## config.mk

```make
export PLATFORM = asap7
export DESIGN_NAME = alu6_sequencer
export DESIGN_NICKNAME = d
export VERILOG_FILES = /design/src/rtl/alu6_sequencer.sv
export SDC_FILE = /design/constraint.sdc
export NUM_CORES = 1
export LEC_CHECK = 0
export ABC_AREA = 0
export BUFFER_PORTS_ARGS = -buffer_cell BUFx2_ASAP7_75t_R
export CAP_MARGIN = 20
export CORE_MARGIN = 1
export CORE_UTILIZATION = 40
export CORNER = TC
export CTS_CLUSTER_DIAMETER = 50
export DETAILED_ROUTE_END_ITERATION = 6
export MAX_ROUTING_LAYER = M5
export PLACE_DENSITY = 0.62
export SYNTH_ARGS = -nofsm -noshare
export SYNTH_HDL_FRONTEND = slang
export SYNTH_SLANG_ARGS = --single-unit
```

## constraint.sdc

```tcl
# times in ps, capacitances in fF
create_clock -name clk -period 360 [get_ports clk]
set_clock_uncertainty 20 [all_clocks]
set_input_delay 36 -clock clk [delete_from_list [all_inputs] [get_ports clk]]
set_output_delay 36 -clock clk [all_outputs]
set_load 1 [all_outputs]
```

## src/rtl/alu6_sequencer.sv

```systemverilog
// Control sequencer for the 6-bit ALU datapath: start/busy/done handshake, datapath strobes,
// programmable accumulate loop and result capture. Optional abort input: ALU6_SEQ_ABORT_EN.
module alu6_sequencer #(
    parameter int unsigned W       = 6,
    parameter int unsigned COUNT_W = 4
) (
    input  logic               clk,
    input  logic               reset,
    input  logic               start,
    input  logic [2:0]         op,
    input  logic [COUNT_W-1:0] count,
    input  logic [W-1:0]       alu_r1,
    input  logic               alu_q,
`ifdef ALU6_SEQ_ABORT_EN
    input  logic               abort,
`endif
    output logic               load,
    output logic               hold,
    output logic               shift,
    output logic [1:0]         opt,
    output logic               opt2,
    output logic [1:0]         c,
    output logic               busy,
    output logic               done,
    output logic               err,
    output logic [W-1:0]       result,
    output logic               carry
);

    localparam logic [2:0] OP_ADD = 3'b000;
    localparam logic [2:0] OP_SUB = 3'b001;
    localparam logic [2:0] OP_DBL = 3'b010;
    localparam logic [2:0] OP_DEC = 3'b011;
    localparam logic [2:0] OP_ADC = 3'b100;

    typedef enum logic [1:0] {IDLE, LOAD, EXEC, DONE} state_t;

    state_t               state, state_nxt;
    logic [2:0]           op_q, op_nxt;
    logic [COUNT_W-1:0]   cnt, cnt_nxt;
    logic                 load_nxt, hold_nxt, shift_nxt, opt2_nxt;
    logic                 busy_nxt, done_nxt, err_nxt;
    logic [1:0]           opt_nxt, c_nxt;

    // Next state, then the outputs that belong to that next state so they can be registered.
    always_comb begin
        state_nxt = state;
        op_nxt    = op_q;
        cnt_nxt   = cnt;
        err_nxt   = 1'b0;
        load_nxt  = 1'b0;
        hold_nxt  = 1'b1;
        shift_nxt = 1'b0;
        opt_nxt   = 2'b00;
        opt2_nxt  = 1'b0;
        c_nxt     = 2'b01;
        busy_nxt  = 1'b1;
        done_nxt  = 1'b0;

        case (state)
            IDLE: begin
                if (start) begin
                    op_nxt  = op;
                    cnt_nxt = (count == '0) ? COUNT_W'(1) : count;
                    if (op > OP_ADC) begin
                        state_nxt = DONE;
                        err_nxt   = 1'b1;
                    end else begin
                        state_nxt = LOAD;
                    end
                end
            end
            LOAD: state_nxt = EXEC;
            EXEC: begin
                if (cnt == COUNT_W'(1)) state_nxt = DONE;
                else                    cnt_nxt   = cnt - COUNT_W'(1);
            end
            DONE: state_nxt = IDLE;
            default: state_nxt = IDLE;
        endcase

`ifdef ALU6_SEQ_ABORT_EN
        // Abort overrides any LOAD/EXEC transition, including the final iteration.
        if (abort && (state == LOAD || state == EXEC)) begin
            state_nxt = DONE;
            err_nxt   = 1'b1;
        end
`endif

        case (state_nxt)
            IDLE: busy_nxt = 1'b0;
            LOAD: begin
                load_nxt = 1'b1;
                hold_nxt = 1'b0;
                case (op_nxt)
                    OP_SUB: begin
                        c_nxt    = 2'b10;
                        opt2_nxt = 1'b1;
                    end
                    OP_ADC:  c_nxt = 2'b01;
                    default: c_nxt = 2'b00;
                endcase
            end
            EXEC: begin
                shift_nxt = 1'b1;
                hold_nxt  = 1'b0;
                case (op_nxt)
                    OP_SUB:  opt_nxt = 2'b01;
                    OP_DBL:  opt_nxt = 2'b10;
                    OP_DEC:  opt_nxt = 2'b11;
                    default: opt_nxt = 2'b00;
                endcase
                if (cnt_nxt == COUNT_W'(1)) begin
                    c_nxt = 2'b11;
                end else if (op_nxt == OP_SUB) begin
                    c_nxt    = 2'b10;
                    opt2_nxt = 1'b1;
                end else begin
                    c_nxt = 2'b00;
                end
            end
            DONE: done_nxt = 1'b1;
            default: busy_nxt = 1'b0;
        endcase
    end

    // State, latched request and registered outputs; result/carry written as the done cycle closes.
    always_ff @(posedge clk or negedge reset) begin
        if (!reset) begin
            state  <= IDLE;
            op_q   <= OP_ADD;
            cnt    <= '0;
            load   <= 1'b0;
            hold   <= 1'b1;
            shift  <= 1'b0;
            opt    <= 2'b00;
            opt2   <= 1'b0;
            c      <= 2'b01;
            busy   <= 1'b0;
            done   <= 1'b0;
            err    <= 1'b0;
            result <= '0;
            carry  <= 1'b0;
        end else begin
            state  <= state_nxt;
            op_q   <= op_nxt;
            cnt    <= cnt_nxt;
            load   <= load_nxt;
            hold   <= hold_nxt;
            shift  <= shift_nxt;
            opt    <= opt_nxt;
            opt2   <= opt2_nxt;
            c      <= c_nxt;
            busy   <= busy_nxt;
            done   <= done_nxt;
            err    <= err_nxt;
            if (state == DONE && !err) begin
                result <= alu_r1;
                carry  <= alu_q;
            end
        end
    end

endmodule

```

==> results of run 1 <==
-- layout make-up --
cell class	count	area, µm²
Clock buffer	4	0.292
Sequential cell	27	10.2
Fill cell	259	20.6
Inverter	30	1.33
Multi-Input combinational cell	73	7.55
Timing Repair Buffer	60	4.40
Tap cell	50	1.46
Tie cell	27	1.18
-- power by group through the flow --
| stage | clock network [W] | logic [W] | registers [W] |
|---|---|---|---|
| 2_1_floorplan | 0 | 0.000188 | 0.000168 |
| 3_3_place_gp | 0 | 0.000220 | 0.000174 |
| 3_5_place_dp | 0 | 0.000222 | 0.000175 |
| 4_1_cts | 0.0000368 | 0.000226 | 0.000172 |
| 5_1_grt | 0.0000386 | 0.000236 | 0.000175 |
| 6_report | 0.0000360 | 0.000225 | 0.000172 |
-- logic make-up after synthesis --
group,count (synthesis),share of synthesized area
xor+xnor,2,0.0162
flops,27,0.517
simple gates,43,0.206
other cells,1,0.00221
compound gates,28,0.159
buf+inv,36,0.0987
-- worst min-delay path, delay by kind of cell --
kind / cells / cell delay [ps]
compound gates: 1 / 20
buf+inv: 1 / 14
simple gates: 2 / 22
-- how the worst min path moves through the flow --
stage	to	slack, ps
6_report	cnt[0]$_DFF_PN0_	2
5_1_grt	op_q[0]$_DFF_PN0_	0.7
4_1_cts	op_q[0]$_DFF_PN0_	1
3_5_place_dp	op_q[0]$_DFF_PN0_	40
3_3_place_gp	op_q[2]$_DFF_PN0_	40
2_1_floorplan	c[0]$_DFF_PN1_	-11
-- layout by cell type (no fill, tap or decap), types with 2 or more instances in the layout --
| cell | count |
|---|---|
| OA211x2 | 3 |
| BUFx3 | 2 |
| OR2x2 | 2 |
| AND2x2 | 4 |
| BUFx2 | 62 |
| DFFASRHQNx1 | 27 |
| XNOR2x2 | 2 |
| OR3x1 | 7 |
| OAI21x1 | 3 |
| TIEHIx1 | 27 |
| AOI21x1 | 2 |
| AO21x1 | 3 |
| INVx1 | 29 |
| AND3x1 | 7 |
| NAND2x1 | 10 |
| OA21x2 | 14 |
| NOR2x1 | 6 |
-- per-layer routing --
metal | part of all wire | vias up | GRT usage
M7 | 0 | - | -
M6 | 0 | 0 | -
M5 | 0.074 | 0 | 0.0289
M4 | 0.071 | 20 | 0.0125
M3 | 0.48 | 63 | 0.113
M2 | 0.38 | 727 | 0.121
M1 | - | 573 | -
-- state kept, by name, summed over array words and instances, names as in the netlist --
signal / count
result: 6
cnt: 4
op_q: 3
c: 2
opt: 2
state: 2
busy: 1
carry: 1
done: 1
err: 1
hold: 1
load: 1
opt2: 1
shift: 1
-- stage by stage --
stage	cell area (µm²)	setup slack [ps]	hold slack, ps
3_5_place_dp	24.4	45.8	40.1
6_report	26.4	37.8	1.73
3_3_place_gp	24.4	51.3	39.6
4_1_cts	26.4	38.8	1.08
2_1_floorplan	20.9	64.2	-10.7
5_1_grt	26.4	30.8	0.735
-- timing repair --
item                      CTS  global route
hold buffers               24             0
hold endpoints to repair   41             0
resized for setup           0             0
==> key figures, run 1 <==
Clock network
  • Worst skew pair latency: ~50 ps
  • Post-CTS setup buffers: 0
  • Num CTS Buffers: 3
  • Clock root buffer master: BUFx2
  • Clk pin slew, worst setup/hold paths: 43 ps
  • H-Tree Depth: 1
  • CTS tree: done
  • Clock tree buffer depth: 2
  • CTS Sinks: 27

Floorplan
  • Core box area: approximately 47 µm²
  • # IOs: 35
  • Starting Density: 0.421
  • Die Ht: 9.03 µm
  • # rows: 25
  • Die X: roughly 9 µm
  • Area of the die: between 80 and 90 µm²

GRT
  • Pin count of the biggest net entering global routing: 26
  • GRT Util Overall: 0.0735
  • GRT overflow: 0
  • First-pass GRT wire length: between 500 and 600 µm
  • Vias in the first global route: 1383

Timing
  • Worst-Margin Slew: 119 ps
  • Fmax: 3.10 GHz
  • Min Tclk post-route: roughly 320 ps
  • Setup TNS: 0 ps
  • Finish-stage setup viols: 0
  • Slew Limit Fails: 0
  • Unrepaired setup endpoints after global routing: false
  • Worst relative slew slack: 0.628
  • Hold Vio Cnt, Final: 0
  • Share of the clock period used by the worst path: 0.895

Worst setup path
  • Crit path cell chain: OR5x1 -> OA211x2 -> NAND2x2 -> AND4x2 -> OA22x2
  • Setup CP Type: register to register
  • Reg-to-reg endpoint: c[0]$_DFF_PN1_
  • Critical path peak fanout: 10
  • CP startpoint kind: register
  • CP peak stage delay: a little over 100 ps
  • Reg2Reg Depth: 5
  • CP Data Arrival Time: between 300 and 400 ps
  • Reg2Reg Launch Point: state[1]$_DFF_PN0_
  • Slowest CP cell: DFFASRHQNx1
  • Setup crit start: state[1]$_DFF_PN0_
  • CP Capture Type: register
  • Delay-heaviest family, CP: simple AND/OR/NAND/NOR gates
  • Critical path buffers and inverters: 0
  • CP Data Required Time: ~380 ps
  • Flop-to-flop setup slack: 38 ps
  • Critical Path Stages: 5
  • Worst Setup EP: c[0]$_DFF_PN1_

Min path
  • Hold Startpoint: count[2]
  • Worst hold path type: input pin to register
  • Hold Crit Depth: 4

Synth
  • Post-synthesis cell type count: 29
  • Top cells by count, synth: INVx1, DFFASRHQNx1, OA21x2
  • Largest cells by area after synthesis: DFFASRHQNx1, OA21x2, INVx1
  • Syn_area_per_cell: between 0.1 and 0.15 µm²
  • Count leader, synth: INVx1
  • Post-synth top area cell: DFFASRHQNx1
  • Mapped Area: 19.8 µm²
  • Post-Syn Instances: roughly 140
  • Yosys warns: 1
  • Async SR Flop Fraction: 1.00
  • Post-synthesis sequential area ratio: 0.517
  • Ys flop type: DFFASRHQNx1
  • Top-area cell type share of the netlist area: 0.517
  • #FFs+latches synth: 27

Detailed routing
  • WL M3: about 170 µm
  • DR pass1 iterations: 3
  • DRT iter0 DRCs: 10
  • WL final: 352 µm
  • Post-route ant nets: 0
  • Avg WL per Cell: ~1.3 µm
  • Via total after detailed routing: between 1k and 1.5k
  • WL M2: 132 µm
  • Drt drc: 0
  • WL M4: 25 µm
  • Vias per Instance: about 5.1

Power
  • Pleak: ~17 nW
  • Clock share of power: 0.083
  • Combinational share of power: 0.519
  • Net switching power: 0.000162 W
  • Int Power: 0.000271 W
  • VDD IR max: 3.46 mV
  • Switch share: 0.374
  • Total power divided by cell area: 16300 nW/µm²
  • Flop pwr share: 0.397
  • Pwr Total: between 0.0004 and 0.0005 W

Outcome
  • Status: complete, no violations

Layout
  • Final nets: around 240
  • Diode count: 0
  • Share of cells above drive strength 1: 0.425
  • Area grow syn2layout: 33.7%
  • Util after Layout: 0.562
  • Non-filler cells, final: approximately 270

Flow run
  • Max cap viols: 0

Place
  • Placed insts: 243
  • Input/output buffers: 34
  • Post-DP HPWL: around 270 µm
  • Gpl congestion: 0.503
(Power assumes the default switching activity.)
==> inputs of run 2 (changes only) <==
- ABC_CLOCK_PERIOD_IN_PS: default -> 360
- CELL_PAD_IN_SITES_DETAIL_PLACEMENT: default -> 1
- CELL_PAD_IN_SITES_GLOBAL_PLACEMENT: default -> 1
- PLACE_DENSITY: 0.62 -> 0.75
==> run 2 against run 1 <==
  * Power rose by 2.2%
  * Via count up 6.3%
  * Flip-flop and latch count stayed put
  * Non-clock buffer count rose by 5
  * Combinational power increased by 4%
  * Highest routed layer unchanged
==> key figures, run 2 (synthesized netlist as in run 1, its figures left out) <==
Min path
  • Hold Crit Depth: 4
  • Worst hold path type: input pin to register
  • WHS Endpoint: opt[0]$_DFF_PN0_
  • Hold Startpoint: op[2]

Timing
  • Slew Limit Fails: 0
  • Hold Vio Cnt, Final: 0
  • Min Tclk post-route: around 310 ps
  • Fmax: 3.19 GHz
  • Setup TNS: 0 ps
  • Unrepaired setup endpoints after global routing: false
  • Worst-Margin Slew: between 100 and 150 ps
  • Worst relative slew slack: 0.624
  • Share of the clock period used by the worst path: 0.871
  • Finish-stage setup viols: 0

Clock network
  • CTS Sinks: 27
  • Clock root buffer master: BUFx2
  • Num CTS Buffers: 3
  • Clock tree buffer depth: 2
  • CTS tree: done
  • Clk pin slew, worst setup/hold paths: 50 ps
  • H-Tree Depth: 1
  • CTS-repair resized insts: 0
  • Worst skew pair latency: between 50 and 60 ps

Power
  • VDD IR max: around 3.3 mV
  • Flop pwr share: 0.382
  • Switch share: 0.385
  • Net switching power: approximately 0.00017 W
  • Combinational share of power: 0.531
  • Pleak: about 17 nW
  • Clock share of power: 0.087
  • Total power divided by cell area: around 16000 nW/µm²
  • Int Power: around 0.00027 W

Layout
  • Register area: around 10 µm²
  • Final nets: 244
  • Register with the most flip-flops: result
  • Diode count: 0
  • Area of the multi-input gates: roughly 7.6 µm²
  • Area grow syn2layout: 35.7%
  • Most frequent cells in the layout: BUFx2, INVx1, DFFASRHQNx1, TIEHIx1, OA21x2
  • Biggest registers after layout: result: 6 flops, cnt: 4 flops, op_q: 3 flops
  • Fillers: 358
  • Share of cells above drive strength 1: 0.438
  • Commonest non-fill, non-tap cell in the layout: BUFx2
  • Design Area, Final: 26.8 µm²
  • Largest register FFs: 6

Worst setup path
  • Reg-to-reg endpoint: c[0]$_DFF_PN1_
  • Setup CP Type: register to register
  • CP Data Arrival Time: 332 ps
  • Flop-to-flop setup slack: approximately 47 ps
  • Reg2Reg Launch Point: cnt[2]$_DFF_PN0_
  • Reg2Reg Depth: 6
  • CP Data Required Time: between 300 and 400 ps
  • Critical path peak fanout: 5
  • CP startpoint kind: register
  • CP Capture Type: register

Detailed routing
  • WL M4: between 20 and 30 µm
  • Post-route ant nets: 0
  • Via total after detailed routing: about 1.5k
  • DRT iter0 DRCs: 53
  • Drt drc: 0
  • Vias per Instance: around 5.3
  • WL final: ~420 µm
  • DR pass1 iterations: 3
  • Avg WL per Cell: 1.53 µm
  • WL M2: 158 µm
  • WL M3: roughly 220 µm

GRT
  • GRT Util Overall: 0.0897
  • First-pass GRT wire length: around 700 µm
  • Pin count of the biggest net entering global routing: 26
  • Vias in the first global route: between 1.5k and 2k
  • GRT overflow: 0

Floorplan
  • Core box area: 47.0 µm²
  • Die X: 9.03 µm
  • Area of the die: between 80 and 90 µm²
  • Die Ht: approximately 9.0 µm
  • Starting Density: 0.421
  • # IOs: 35
  • # rows: 25

Flow run
  • Max cap viols: 0

Outcome
  • Status: complete, no violations

Place
  • Gpl congestion: between 0.5 and 0.6
  • Input/output buffers: 34
  • Post-DP HPWL: between 300 and 400 µm
  • Cell area after placement: around 24 µm²
run 2: cell types whose count changed in the layout (fill, tap and decap cells not counted), sizes merged:
cell,previous run,this run
BUF,64,68
INV,30,31
run 2: area by class of cell:
cell class	count	share of cell area
flip-flops and latches	27	0.381
clock inverters	1	0.00326
clock buffers	3	0.00815
well taps	50	0.0543
tie cells	27	0.0440
inverters	30	0.0494
multi-input cells	73	0.281
repair buffers	65	0.178
run 2: through the flow:
step,util,total power (W),instances,hold WS (ps),setup WS [ps]
final,0.571,0.000442,276,3.57,46.6
after global routing,0.571,0.000460,276,2.57,42.0
after CTS,0.571,0.000445,276,2.43,47.5
after detailed placement,0.521,0.000402,244,41.2,55.3
after global placement,0.521,0.000397,244,40.0,58.8
after floorplan,-,0.000356,163,-10.7,64.2
run 2: how the worst max path moves through the flow:
| stage | from | to |
|---|---|---|
| detailed placement | cnt[2]$_DFF_PN0_ | c[0]$_DFF_PN1_ |
| global placement | cnt[2]$_DFF_PN0_ | c[0]$_DFF_PN1_ |
| global route | cnt[2]$_DFF_PN0_ | c[0]$_DFF_PN1_ |
| CTS | cnt[2]$_DFF_PN0_ | c[0]$_DFF_PN1_ |
| finish | cnt[2]$_DFF_PN0_ | c[0]$_DFF_PN1_ |
| floorplan | cnt[2]$_DFF_PN0_ | c[0]$_DFF_PN1_ |
run 2: routing by layer:
metal,track usage,vias up,part of all wire
M5,0.0196,0,0.033
M3,0.152,61,0.53
M1,-,583,-
M7,-,-,0
M6,-,0,0
M4,0.0177,16,0.062
M2,0.143,810,0.37
run 2: what timing repair did:
action	CTS	global route
hold buffers	28	0
endpoints found under the hold margin	42	0
setup buffers	0	0
run 2: power by group through the flow:
stage	logic, W	registers [W]	clock network (W)
finish	0.000235	0.000169	0.0000383
CTS	0.000236	0.000169	0.0000399
global placement	0.000226	0.000171	0
detailed placement	0.000229	0.000173	0
global route	0.000247	0.000172	0.0000413
floorplan	0.000188	0.000168	0
run 2: critical path, cell delays in order, from the launching register on:
cell	delay, ps
DFFASRHQNx1	88
NAND2x1	15
OR5x1	53
OA211x2	45
NAND2x2	15
AND4x2	40
OA22x2	24
